`src/rtl/mem_access_stage.sv`:
```
// mem_access_stage: EX/MEM to data-bus request/ack stage with lane steering, load extension and MEM/WB register.
// Define MISALIGN_TRAP_EN to trap misaligned halfword/word accesses instead of issuing them.
module mem_access_stage (
  input  logic        clk,
  input  logic        rst_n,
  input  logic        MemRead,
  input  logic        MemWrite,
  input  logic        MemtoReg,
  input  logic        RegWrite,
  input  logic [31:0] ALU,
  input  logic [31:0] rd2,
  input  logic [4:0]  inst3,
  input  logic [2:0]  funct3,
  output logic        bus_req,
  output logic        bus_we,
  output logic [31:0] bus_addr,
  output logic [3:0]  bus_be,
  output logic [31:0] bus_wdata,
  input  logic [31:0] bus_rdata,
  input  logic        bus_ack,
  output logic        stall,
  output logic        misalign,
  output logic        RegWrite_wb,
  output logic        MemtoReg_wb,
  output logic [31:0] rdata_wb,
  output logic [31:0] ALU_wb,
  output logic [4:0]  inst3_wb
);
  typedef enum logic {IDLE, BUSY} state_t;
  state_t r_state;
  logic w_mem_op, w_byte, w_half, w_trap, w_ack;
  logic [1:0] w_a;
  logic [3:0] w_be;
  logic [7:0] w_b;
  logic [15:0] w_h;
  logic [31:0] w_wdata, w_ext;
  assign w_mem_op = MemRead | MemWrite;
  assign w_a = ALU[1:0];
  // Loads decode size from funct3[1:0] (bit 2 is unsigned); stores only know SB/SH, everything else is a word.
  assign w_byte = MemRead ? funct3[1:0] == 2'b00 : funct3 == 3'b000;
  assign w_half = MemRead ? funct3[1:0] == 2'b01 : funct3 == 3'b001;
`ifdef MISALIGN_TRAP_EN
  logic r_mis;
  assign w_trap = w_mem_op & ((w_half & w_a[0]) | (~w_byte & ~w_half & (w_a != 2'b00)));
  assign misalign = r_mis;
`else
  assign w_trap = 1'b0;
  assign misalign = 1'b0;
`endif
  assign w_ack = (r_state == BUSY) & bus_ack;
  assign stall = w_mem_op & ~w_trap & ~w_ack;
  assign w_be = MemRead ? 4'hf : w_byte ? 4'b0001 << w_a : w_half ? 4'b0011 << {w_a[1], 1'b0} : 4'hf;
  assign w_wdata = w_byte ? {4{rd2[7:0]}} : w_half ? {2{rd2[15:0]}} : rd2;
  assign w_b = bus_rdata[{w_a, 3'b000} +: 8];
  assign w_h = w_a[1] ? bus_rdata[31:16] : bus_rdata[15:0];
  assign w_ext = w_byte ? {{24{~funct3[2] & w_b[7]}}, w_b} :
                 w_half ? {{16{~funct3[2] & w_h[15]}}, w_h} : bus_rdata;
  always_ff @(posedge clk or negedge rst_n) begin
    if (!rst_n) begin
      r_state     <= IDLE;
      bus_req     <= 1'b0;
      bus_we      <= 1'b0;
      bus_addr    <= '0;
      bus_be      <= '0;
      bus_wdata   <= '0;
      RegWrite_wb <= 1'b0;
      MemtoReg_wb <= 1'b0;
      rdata_wb    <= '0;
      ALU_wb      <= '0;
      inst3_wb    <= '0;
`ifdef MISALIGN_TRAP_EN
      r_mis       <= 1'b0;
`endif
    end else begin
      if (r_state == IDLE && w_mem_op && !w_trap) begin
        r_state   <= BUSY;
        bus_req   <= 1'b1;
        bus_we    <= ~MemRead;
        bus_addr  <= {ALU[31:2], 2'b00};
        bus_be    <= w_be;
        bus_wdata <= w_wdata;
      end else if (w_ack) begin
        r_state <= IDLE;
        bus_req <= 1'b0;
      end
      RegWrite_wb <= RegWrite & ~stall & ~w_trap;
      if (!stall) begin
        MemtoReg_wb <= MemtoReg;
        ALU_wb      <= ALU;
        inst3_wb    <= inst3;
        rdata_wb    <= (MemRead & ~w_trap) ? w_ext : 32'h0;
      end
`ifdef MISALIGN_TRAP_EN
      r_mis <= w_trap;
`endif
    end
  end
endmodule

```
`config.mk`:
```
export PLATFORM = asap7
export DESIGN_NAME = mem_access_stage
export DESIGN_NICKNAME = d
export VERILOG_FILES = /design/src/rtl/mem_access_stage.sv
export SDC_FILE = /design/constraint.sdc
export NUM_CORES = 1
export LEC_CHECK = 0
export ABC_AREA = 0
export BUFFER_PORTS_ARGS = -buffer_cell BUFx2_ASAP7_75t_R
export CAP_MARGIN = 10
export CORE_MARGIN = 1.2
export CORE_UTILIZATION = 40
export CORNER = TC
export DETAILED_ROUTE_END_ITERATION = 7
export PLACE_DENSITY = 0.68
export SKIP_CTS_REPAIR_TIMING = 1
export SKIP_LAST_GASP = 1
export SYNTH_ARGS = -nofsm -noshare
export SYNTH_HDL_FRONTEND = slang
export SYNTH_SLANG_ARGS = --single-unit
```
`constraint.sdc`:
```
# times in ps, capacitances in fF
create_clock -name clk -period 250 [get_ports clk]
set_clock_uncertainty 20 [all_clocks]
set_input_delay 37.5 -clock clk [delete_from_list [all_inputs] [get_ports clk]]
set_output_delay 37.5 -clock clk [all_outputs]
set_load 2 [all_outputs]
```
Yosys cells after proc, flatten, opt, wreduce, memory -nomap -nowiden. Cells that the tools add are included.

Flip-flop bits (word level): 139.

Shift-type cells: 3. Mux-type cells: 13. Eq/ne operators: 2. Reduce and logical (&&, ||, !) cells: 4. Bitwise operators: 11.

Operators by type and width (number): 2-to-1 mux 32 bit (5); indexed part select 32 x 6 -> 8 bit (1); 2-to-1 mux 16 bit (1); 2-to-1 mux 4 bit (3); AND 1 bit (5); inverter 1 bit (5); 2-to-1 mux 1 bit (4); << shifter 1 x 2 -> 4 bit, first input constant (1); << shifter 2 x 2 -> 4 bit, first input constant (1); == test 3 x 1 -> 1 bit, second input constant (1); logical NOT 3 bit (1); == test 2 x 1 -> 1 bit, second input constant (1); logical NOT 2 bit (1); nonzero test 2 bit (1); logical AND 1 bit (1); bitwise OR 1 bit (1).

Depth between registers and ports, before layout. Gate-level depths: netlist (run 1).

Depth after elaboration: 5. Mapped depth: 8. Depth with buffers taken out: 5.

Worst setup path after synthesis (run 1). No wires, ideal clock.

Path type: register to register. Start: register r_state. End: register rdata_wb[21]. Period minus slack after synthesis: 282.5 ps. Cell stages (with the launch flop): 7. Setup slack: -32.5 ps. Data arrival time: 241.1 ps. Setup time: 21.3 ps. Cells stage by stage: DFFASRHQNx1 INVx3 AND3x1 OA211x2 OA21x2 BUFx6f AO221x1.

Cells in the longest elaborated chain, start to end: 3.

RTL lines: from (decl) (RTL line 30) `state_t r_state;`; from (signal assigned) (RTL line 60) `r_state <= IDLE;`; from (signal assigned) (RTL line 76) `r_state <= BUSY;`; from (signal assigned) (RTL line 83) `r_state <= IDLE;`; AND 1 bit (RTL line 50) `assign w_ack = (r_state == BUSY) & bus_ack;`; inverter 1 bit (RTL line 51) `assign stall = w_mem_op & ~w_trap & ~w_ack;`; AND 1 bit (RTL line 51); to (signal assigned) (RTL line 91) `rdata_wb <= (MemRead & ~w_trap) ? w_ext : 32'h0;`; to (decl) (RTL line 25) `output logic [31:0] rdata_wb,`.

No other way between the ends. A chain may end at the register's enable or synchronous reset.

Worst setup path after layout (run 1).
Start: register r_state. End: output stall.

Cells in the longest elaborated chain, start to end: 3.

RTL lines: AND 1 bit (RTL line 50); inverter 1 bit (RTL line 51); AND 1 bit (RTL line 51); to (decl) (RTL line 21) `output logic stall,`.

No other way between the ends.

==> impl_metrics.json, run 1 <==
{
  "outcome": "complete, but fails checks",
  "failed_checks": "negative setup slack",
  "syn_avg_cell_area_sq_um": 0.139,
  "pre_cts_slack_ps": -6.49,
  "cp-start-kind": "register",
  "hold_slack_ps": 0.277,
  "ant_nets": 0,
  "fin_area_sq_um": 162,
  "ctsLongestPathBuffers": 2,
  "p_clk_share_pct": 30.5,
  "netSwitchingPower_w": 0.000740,
  "synthesis.area_sq_um": 102,
  "dpl_cell_area_sq_um": 131,
  "setup_viol": 102,
  "fin_setup_tns_ps": -1175,
  "dieArea_sq_um": 337,
  "grt_pass1_wl_um": 4140,
  "drtPass1Iterations": 4,
  "routedWlPerCell_um": 2.04,
  "cp_max_fo": 7,
  "place_congestion": 0.578,
  "ys_ff_latch": 139,
  "root_buffer": "BUFx4",
  "final-hold-violation-count": 0,
  "finalWorstSetupSlack_ps": -60.1,
  "via_per_inst": 6.24,
  "numCtsBuffers": 17,
  "wl_m2_um": 1100,
  "worstPathArrival_ps": 253,
  "layout-drive-gt1-share_pct": 54.6,
  "powerDensity_nw_per_um2": 13300,
  "p_int_w": 0.00141,
  "cts.clk_slew.worst_paths_ps": 17,
  "hold_class": "primary input to register",
  "grtUsageTotal_pct": 9.52,
  "combPwrFrac_pct": 36.0,
  "initial_core_util_pct": 41.0,
  "synthToLayoutAreaGrowth_pct": 58.7,
  "cap_violations": 0,
  "m4_wirelength_um": 395,
  "tightest_slew_ps": 200,
  "die_h_um": 18.4,
  "critPathCaptureType": "primary output",
  "clkSinkCount": 139,
  "final_nets": 1537,
  "maxSlewHeadroom_pct": 37.5,
  "netSwitchingFraction_pct": 34.4,
  "period_minus_slack_ps": 310,
  "async_flop_share_pct": 100,
  "seq_area_frac_synth_pct": 51.7,
  "synthDistinctLibCells": 30,
  "seqPwrFrac_pct": 33.6,
  "vias": 9709,
  "synth_ff_type": "DFFASRHQNx1",
  "tritoncts": "done",
  "synthCells": 735,
  "power_leakage_nw": 124,
  "grt_max_degree": 45,
  "row_count": 58,
  "layout_commonest_cell": "BUFx2",
  "finalPower_w": 0.00215,
  "yosysWarnings": 1,
  "layout_common_cells": "BUFx2 (496), INVx1 (162), DFFASRHQNx1 (139), TIEHIx1 (139), AO21x1 (103)",
  "final_max_slew_viol_count": 0,
  "worstSkewPairLatency_ps": 85,
  "fill_cells": 1270,
  "diodes": 0,
  "required_ps": 193,
  "post-route-period-util_pct": 124,
  "m3_length_um": 1520,
  "core_sq_um": 249,
  "grt_pass1_vias": 7582,
  "max_clock_freq_mhz": 3220,
  "hpwlAfterDp_um": 2080,
  "htreeDepth": 4,
  "drc": 0,
  "portBuffers": 250,
  "die_width_um": 18.4,
  "dr.max_layer_used": "M5",
  "peakVddDrop_mv": 5.98,
  "drt_wl_total_um": 3170,
  "gr-total-overflow": 0,
  "io_pins": 254,
  "crit_type": "register to primary output",
  "rsz0062_at_grt": "true",
  "ff2ff_setup_slack_ps": -20,
  "drt-initial-drc-count": 213
}
path summary, 6_finish.rpt:
path | end | cells after the start | from
setup / recovery | stall | 4 | r_state
hold / removal | bus_wdata[17] | 5 | rd2[1]
setup reg to reg | bus_wdata[29] | 6 | r_state
hold reg to reg | rdata_wb[15] | 2 | rdata_wb[15]
max in group asynchronous | r_state | 5 | rst_n
min in group asynchronous | bus_addr[11] | 5 | rst_n
flip-flops by register name, summed over array words and instances, names as in the netlist:
name	flops
ALU_wb	32
bus_wdata	32
rdata_wb	32
bus_addr	30
inst3_wb	5
bus_be	4
MemtoReg_wb	1
RegWrite_wb	1
bus_we	1
r_state	1
cell type report:
type	count	area, sq um	share of cell area (%)
Sequential cell	139	52.7	32.6
Tap cell	116	3.38	2.09
Tie cell	142	6.21	3.84
Clock inverter	14	2.84	1.76
Clock buffer	18	3.54	2.19
Inverter	168	7.48	4.62
Timing Repair Buffer	579	46.4	28.7
Multi-Input combinational cell	379	39.2	24.2
power groups by stage:
stage                     Clock (W)  Combinational [W]  Sequential [W]
final                      0.000655           0.000773        0.000722
after global routing       0.000679           0.000810        0.000726
after detailed placement          0           0.000635        0.000735
after global placement            0           0.000632        0.000734
after floorplan                   0           0.000393        0.000731
after CTS                  0.000657           0.000637        0.000723
cells in the mapped netlist (2+ instances only):
master       number  area share, %
AO21x1          103            8.8
INVx1           165            7.1
DFFASRHQNx1     139             52
AOI211x1          2           0.34
AND2x2           88            7.6
OAI21x1           8           0.92
AO22x2            4           0.57
AO22x1           11            1.4
AOI21x1          13            1.5
OA21x2           14            1.4
NAND2x1          33            2.8
BUFx6f            4           0.57
OR2x2            17            1.5
NOR2x1            4           0.34
OA211x2          41            4.7
OA22x2            2           0.29
AO221x1          25            3.6
BUFx2            42            3.0
OR3x1             9           0.77
routing by layer:
layer / track usage [%] / up-vias
M1: - / 3592
M2: 22.1 / 5135
M3: 18.2 / 813
M4: 3.32 / 169
M5: 3.47 / 0
M6: 0 / 0
M7: 0 / -
cell families after synthesis:
group | after synthesis | share of synthesized area, %
compound gates | 226 | 24.0
buf+inv | 216 | 11.2
simple gates | 152 | 13.0
flops | 139 | 51.7
other cells | 2 | 0.0858
metrics by stage:
step / std cells / utilization, %
after floorplan: 875 / -
after global placement: 1234 / 52.6
after detailed placement: 1234 / 52.6
after CTS: 1266 / 55.1
after global routing: 1555 / 65.1
final: 1555 / 65.1
critical path, stage by stage, from the launching register on:
cell and delay, ps:
DFFASRHQNx1 74, OAI22x1 30, INVx2 21, BUFx12f 23, BUFx6f 18
No activity file was read; power rests on OpenSTA's default activity.
==> run 2, diff against run 1 <==
Settings changed: SKIP_CTS_REPAIR_TIMING 1 to unset.
==> run 2 against run 1 <==
Net effect: the flow still finishes with violations (negative setup slack); non-clock buffer count up 16; combinational power up 6.0%; worst hold slack better by 3.6 ps; worst setup slack better by 27 ps; cell area up 2.5%; wire length up 3.3%; count of clock-buffer cells in the layout unchanged; power up 2.1%; highest routed layer unchanged.
==> impl_metrics.json, run 2 (same netlist as run 1, synthesis figures left out) <==
{
  "critPathBufInv": 3,
  "period_minus_slack_ps": 283,
  "dr.max_layer_used": "M5",
  "multi_input_area_sq_um": 40.2,
  "final_max_slew_viol_count": 0,
  "netSwitchingFraction_pct": 34.4,
  "regArea_sq_um": 52.7,
  "cp-startpoint": "r_state",
  "grt_pass1_vias": 9167,
  "rsz0062_at_grt": "true",
  "fill_cells": 1231,
  "hpwlAfterDp_um": 2080,
  "initial_core_util_pct": 41.0,
  "cp.depth": 4,
  "max_clock_freq_mhz": 3540,
  "grt_pass1_wl_um": 4890,
  "finalPower_w": 0.00220,
  "r2r-start": "r_state",
  "final_nets": 1554,
  "netSwitchingPower_w": 0.000754,
  "largestRegisters": "ALU_wb x32, bus_wdata x32, rdata_wb x32",
  "dpl_cell_area_sq_um": 131,
  "io_pins": 254,
  "hold_slack_ps": 3.85,
  "m4_wirelength_um": 428,
  "failed_checks": "negative setup slack",
  "cp-start-kind": "register",
  "critPathCaptureType": "primary output",
  "final-hold-violation-count": 0,
  "ctsLongestPathBuffers": 2,
  "grtUsageTotal_pct": 11.3,
  "p_int_w": 0.00144,
  "slowest_stage": "DFFASRHQNx1",
  "reg2reg_depth": 9,
  "drc": 0,
  "row_count": 58,
  "dieArea_sq_um": 337,
  "ant_nets": 0,
  "core_sq_um": 249,
  "m3_length_um": 1560,
  "maxSlewHeadroom_pct": 40.3,
  "numCtsBuffers": 17,
  "routedWlPerCell_um": 2.08,
  "grt_max_degree": 40,
  "gr-total-overflow": 0,
  "seqPwrFrac_pct": 32.9,
  "root_buffer": "BUFx4",
  "outcome": "complete, but fails checks",
  "cap_violations": 0,
  "synthToLayoutAreaGrowth_pct": 62.6,
  "power_leakage_nw": 130,
  "peakVddDrop_mv": 6.00,
  "drt-initial-drc-count": 201,
  "tightest_slew_ps": 191,
  "p_clk_share_pct": 29.8,
  "portBuffers": 250,
  "whs_path_depth": 4,
  "cts.clk_slew.worst_paths_ps": 16,
  "drt_wl_total_um": 3270,
  "wl_m2_um": 1100,
  "powerDensity_nw_per_um2": 13200,
  "diodes": 0,
  "cp_max_fo": 2,
  "cp_cell_sequence": "OAI22x1 > INVx2 > BUFx12f > BUFx6f",
  "drtPass1Iterations": 4,
  "finalWorstSetupSlack_ps": -32.8,
  "hold_start": "rd2[29]",
  "worstPathArrival_ps": 225,
  "hold_class": "primary input to register",
  "tritoncts": "done",
  "fin_setup_tns_ps": -1351,
  "layout_commonest_cell": "BUFx2",
  "die_width_um": 18.4,
  "post-route-period-util_pct": 113,
  "crit_type": "register to primary output",
  "setup_viol": 114,
  "htreeDepth": 4,
  "worstSkewPairLatency_ps": 84,
  "combPwrFrac_pct": 37.3,
  "layout_common_cells": "BUFx2 (491), INVx1 (161), DFFASRHQNx1 (139), TIEHIx1 (139), AO21x1 (103)",
  "required_ps": 193,
  "ff2ff_setup_slack_ps": -28,
  "critical-path-top-delay-family": "flip-flops",
  "via_per_inst": 6.31,
  "cpPeakStageDelay_ps": 64,
  "die_h_um": 18.4,
  "vias": 9920,
  "pre_cts_slack_ps": -6.49,
  "layout-drive-gt1-share_pct": 55.4,
  "clkSinkCount": 139,
  "place_congestion": 0.578,
  "fin_area_sq_um": 166
}
-- run 2: worst reg2reg max path, stage by stage, from the launching register on --
cell and delay (ps):
DFFASRHQNx1 64, OAI22x1 24, INVx2 16, BUFx3 21, BUFx6f 16, BUFx6f 18
BUFx12f 19, BUFx4f 27, AND2x2 22, AO21x1 22
-- run 2: metal layers --
layer | up-vias | track usage (%)
M1 | 3628 | -
M2 | 5225 | 25.0
M3 | 881 | 22.8
M4 | 186 | 3.34
M5 | 0 | 4.04
M6 | 0 | 0
M7 | - | 0
-- run 2: per-stage QoR --
step                util [%]  cells
global route            66.7   1572
floorplan                  -    875
detailed placement      52.6   1234
finish                  66.7   1572
CTS                     63.8   1539
global placement        52.6   1234
-- run 2: area by class of cell --
| cell class | count | share of cell area [%] |
|---|---|---|
| inverter | 168 | 4.52 |
| sequential | 139 | 31.8 |
| multi-input combinational | 380 | 24.2 |
| clock inverter | 14 | 1.72 |
| timing repair buffer | 595 | 29.8 |
| tie | 142 | 3.75 |
| clock buffer | 18 | 2.14 |
| tap | 116 | 2.04 |
-- run 2: power groups by stage --
stage	Combinational [W]	Sequential, W	Clock [W]
6_report	0.000819	0.000721	0.000655
5_1_grt	0.000857	0.000726	0.000677
4_1_cts	0.000739	0.000723	0.000657
3_5_place_dp	0.000635	0.000735	0
3_3_place_gp	0.000632	0.000734	0
2_1_floorplan	0.000393	0.000731	0
-- run 2: repair_timing --
item | in CTS | in global routing
hold buffers | 245 | 6
endpoints found under the hold margin | 172 | 6
pin swaps | 21 | 35
setup buffers | 15 | 24
setup endpoints to repair | 43 | 149
gates resized for setup | 22 | 97
cloned | 13 | 6
-- run 2: worst paths after layout --
| kind | endpoint |
|---|---|
| max in group asynchronous | r_state |
| max | stall |
| min | bus_wdata[29] |
| max reg2reg | ALU_wb[18] |
| min in group asynchronous | ALU_wb[9] |
| min reg2reg | rdata_wb[15] |
==> run 3, diff against run 2 <==
Settings changed: PLACE_DENSITY 0.68 to 0.66.
Clock period 250 ps to 340 ps, I/O delays scaled along.
==> run 3 against run 2 <==
Net effect: the run now ends clean; final cell count shrank 8.5%; via count shrank 9.6%; register-to-register slack gained 78 ps; critical path depth shrank 1; worst hold slack gained 1.1 ps; non-clock buffer count shrank 131; combinational power shrank 39%; clock power shrank 27%; cell area shrank 11%.
==> impl_metrics.json, run 3 (same netlist as run 1, synthesis figures left out) <==
{
  "tightest_slew_ps": 195,
  "htreeDepth": 4,
  "layout_commonest_cell": "BUFx2",
  "root_buffer": "BUFx4",
  "gr-total-overflow": 0,
  "worstPathArrival_ps": 240,
  "grt_pass1_wl_um": 4390,
  "maxSlewHeadroom_pct": 39.1,
  "reg2reg_depth": 6,
  "power_leakage_nw": 105,
  "cts.clk_slew.worst_paths_ps": 17,
  "hold_class": "primary input to asynchronous set/reset pin",
  "critPathCaptureType": "primary output",
  "drt-initial-drc-count": 286,
  "row_count": 58,
  "ctsLongestPathBuffers": 2,
  "worstSkewPairLatency_ps": 83,
  "max_clock_freq_mhz": 3220,
  "required_ps": 269,
  "grt_use_m4_pct": 3.59,
  "initial_core_util_pct": 41.0,
  "m3_usage_pct": 19.3,
  "reg2reg_to": "rdata_wb[25]",
  "place_congestion": 0.568,
  "hpwlAfterDp_um": 2040,
  "via_per_inst": 6.23,
  "numCtsBuffers": 17,
  "period_minus_slack_ps": 310,
  "final_nets": 1421,
  "grt_max_degree": 55,
  "outcome": "complete, no violations",
  "clkSinkCount": 139,
  "io_pins": 254,
  "drtPass1Iterations": 4,
  "ant_nets": 0,
  "dieArea_sq_um": 337,
  "fin_setup_tns_ps": 0,
  "layout_common_cells": "BUFx2 (441), INVx1 (164), DFFASRHQNx1 (139), TIEHIx1 (139), AO21x1 (103)",
  "largestRegisters": "ALU_wb x32, bus_wdata x32, rdata_wb x32",
  "ff2ff_setup_slack_ps": 49,
  "core_sq_um": 249,
  "portBuffers": 250,
  "grt_pass1_vias": 8215,
  "grtUsageTotal_pct": 10.1,
  "post-route-util_pct": 59.7,
  "peakVddDrop_mv": 4.24,
  "drt_wl_total_um": 2860,
  "r2r-start": "r_state",
  "die_width_um": 18.4,
  "die_h_um": 18.4,
  "rsz0062_at_grt": "false",
  "setup_viol": 0,
  "drc": 0,
  "vias": 8970,
  "routedWlPerCell_um": 1.99,
  "final-hold-violation-count": 0,
  "layout-drive-gt1-share_pct": 50.4,
  "top_usage_layer": "M2",
  "cap_violations": 0,
  "powerDensity_nw_per_um2": 10200,
  "m2_usage_pct": 23.5,
  "diodes": 0,
  "cp-start-kind": "register",
  "crit_type": "register to primary output",
  "tritoncts": "done",
  "cp_max_fo": 15,
  "finalPower_w": 0.00151,
  "final_max_slew_viol_count": 0,
  "synthToLayoutAreaGrowth_pct": 45.5,
  "post-route-period-util_pct": 91.3
}
-- run 3: worst max path at each step --
stage / from / to / slack (ps) / depth (start not counted)
after detailed placement: MemRead / bus_addr[6] / 44 / 6
after global placement: MemRead / bus_addr[10] / 48 / 6
after CTS: r_state / stall / 26 / 3
after global routing: r_state / stall / 18 / 3
final: r_state / stall / 30 / 3
after floorplan: r_state / rdata_wb[21] / 58 / 6
-- run 3: through the flow --
stage / worst slack (ps) / cell area (sq um) / hold WS (ps) / std cells
final: 29.5 / 148 / 4.91 / 1439
after global routing: 17.9 / 148 / 0.473 / 1439
after CTS: 26.1 / 147 / 0.290 / 1422
after detailed placement: 43.6 / 128 / 37.9 / 1214
after global placement: 47.6 / 128 / 38.5 / 1214
after floorplan: 57.5 / 108 / 9.84 / 875
-- run 3: metal layers --
metal  up-vias  routed length (um)
M6           0                   0
M1        3358                   -
M2        4758                1040
M5           0                 140
M4         147                 362
M3         707                1320
M7           -                   0
-- run 3: layout make-up --
cell class / instances / area, sq um
Fill cell: 1352 / 100
Sequential cell: 139 / 52.7
Multi-Input combinational cell: 378 / 37.7
Timing Repair Buffer: 464 / 34.5
Inverter: 168 / 7.45
Tie cell: 142 / 6.21
Clock buffer: 18 / 3.57
Tap cell: 116 / 3.38
Clock inverter: 14 / 2.78
-- run 3: critical path: stages (launching register included) --
cell	delay, ps
DFFASRHQNx1	65
OAI22x1	25
INVx2	29
BUFx2	33
-- run 3: timing repair --
| item | in CTS | in global routing |
|---|---|---|
| gates resized for setup | 0 | 0 |
| endpoints found under the hold margin | 159 | 26 |
| setup buffers | 1 | 0 |
| hold buffers | 175 | 17 |
| setup endpoints to repair | 1 | 0 |
-- run 3: where the power goes --
| part | leakage [nW] | internal (W) | switching [W] | total (W) |
|---|---|---|---|---|
| Sequential | 23.7 | 0.000503 | 0.0000284 | 0.000531 |
| Combinational | 73.9 | 0.000240 | 0.000258 | 0.000498 |
| Clock | 7.26 | 0.000245 | 0.000232 | 0.000477 |
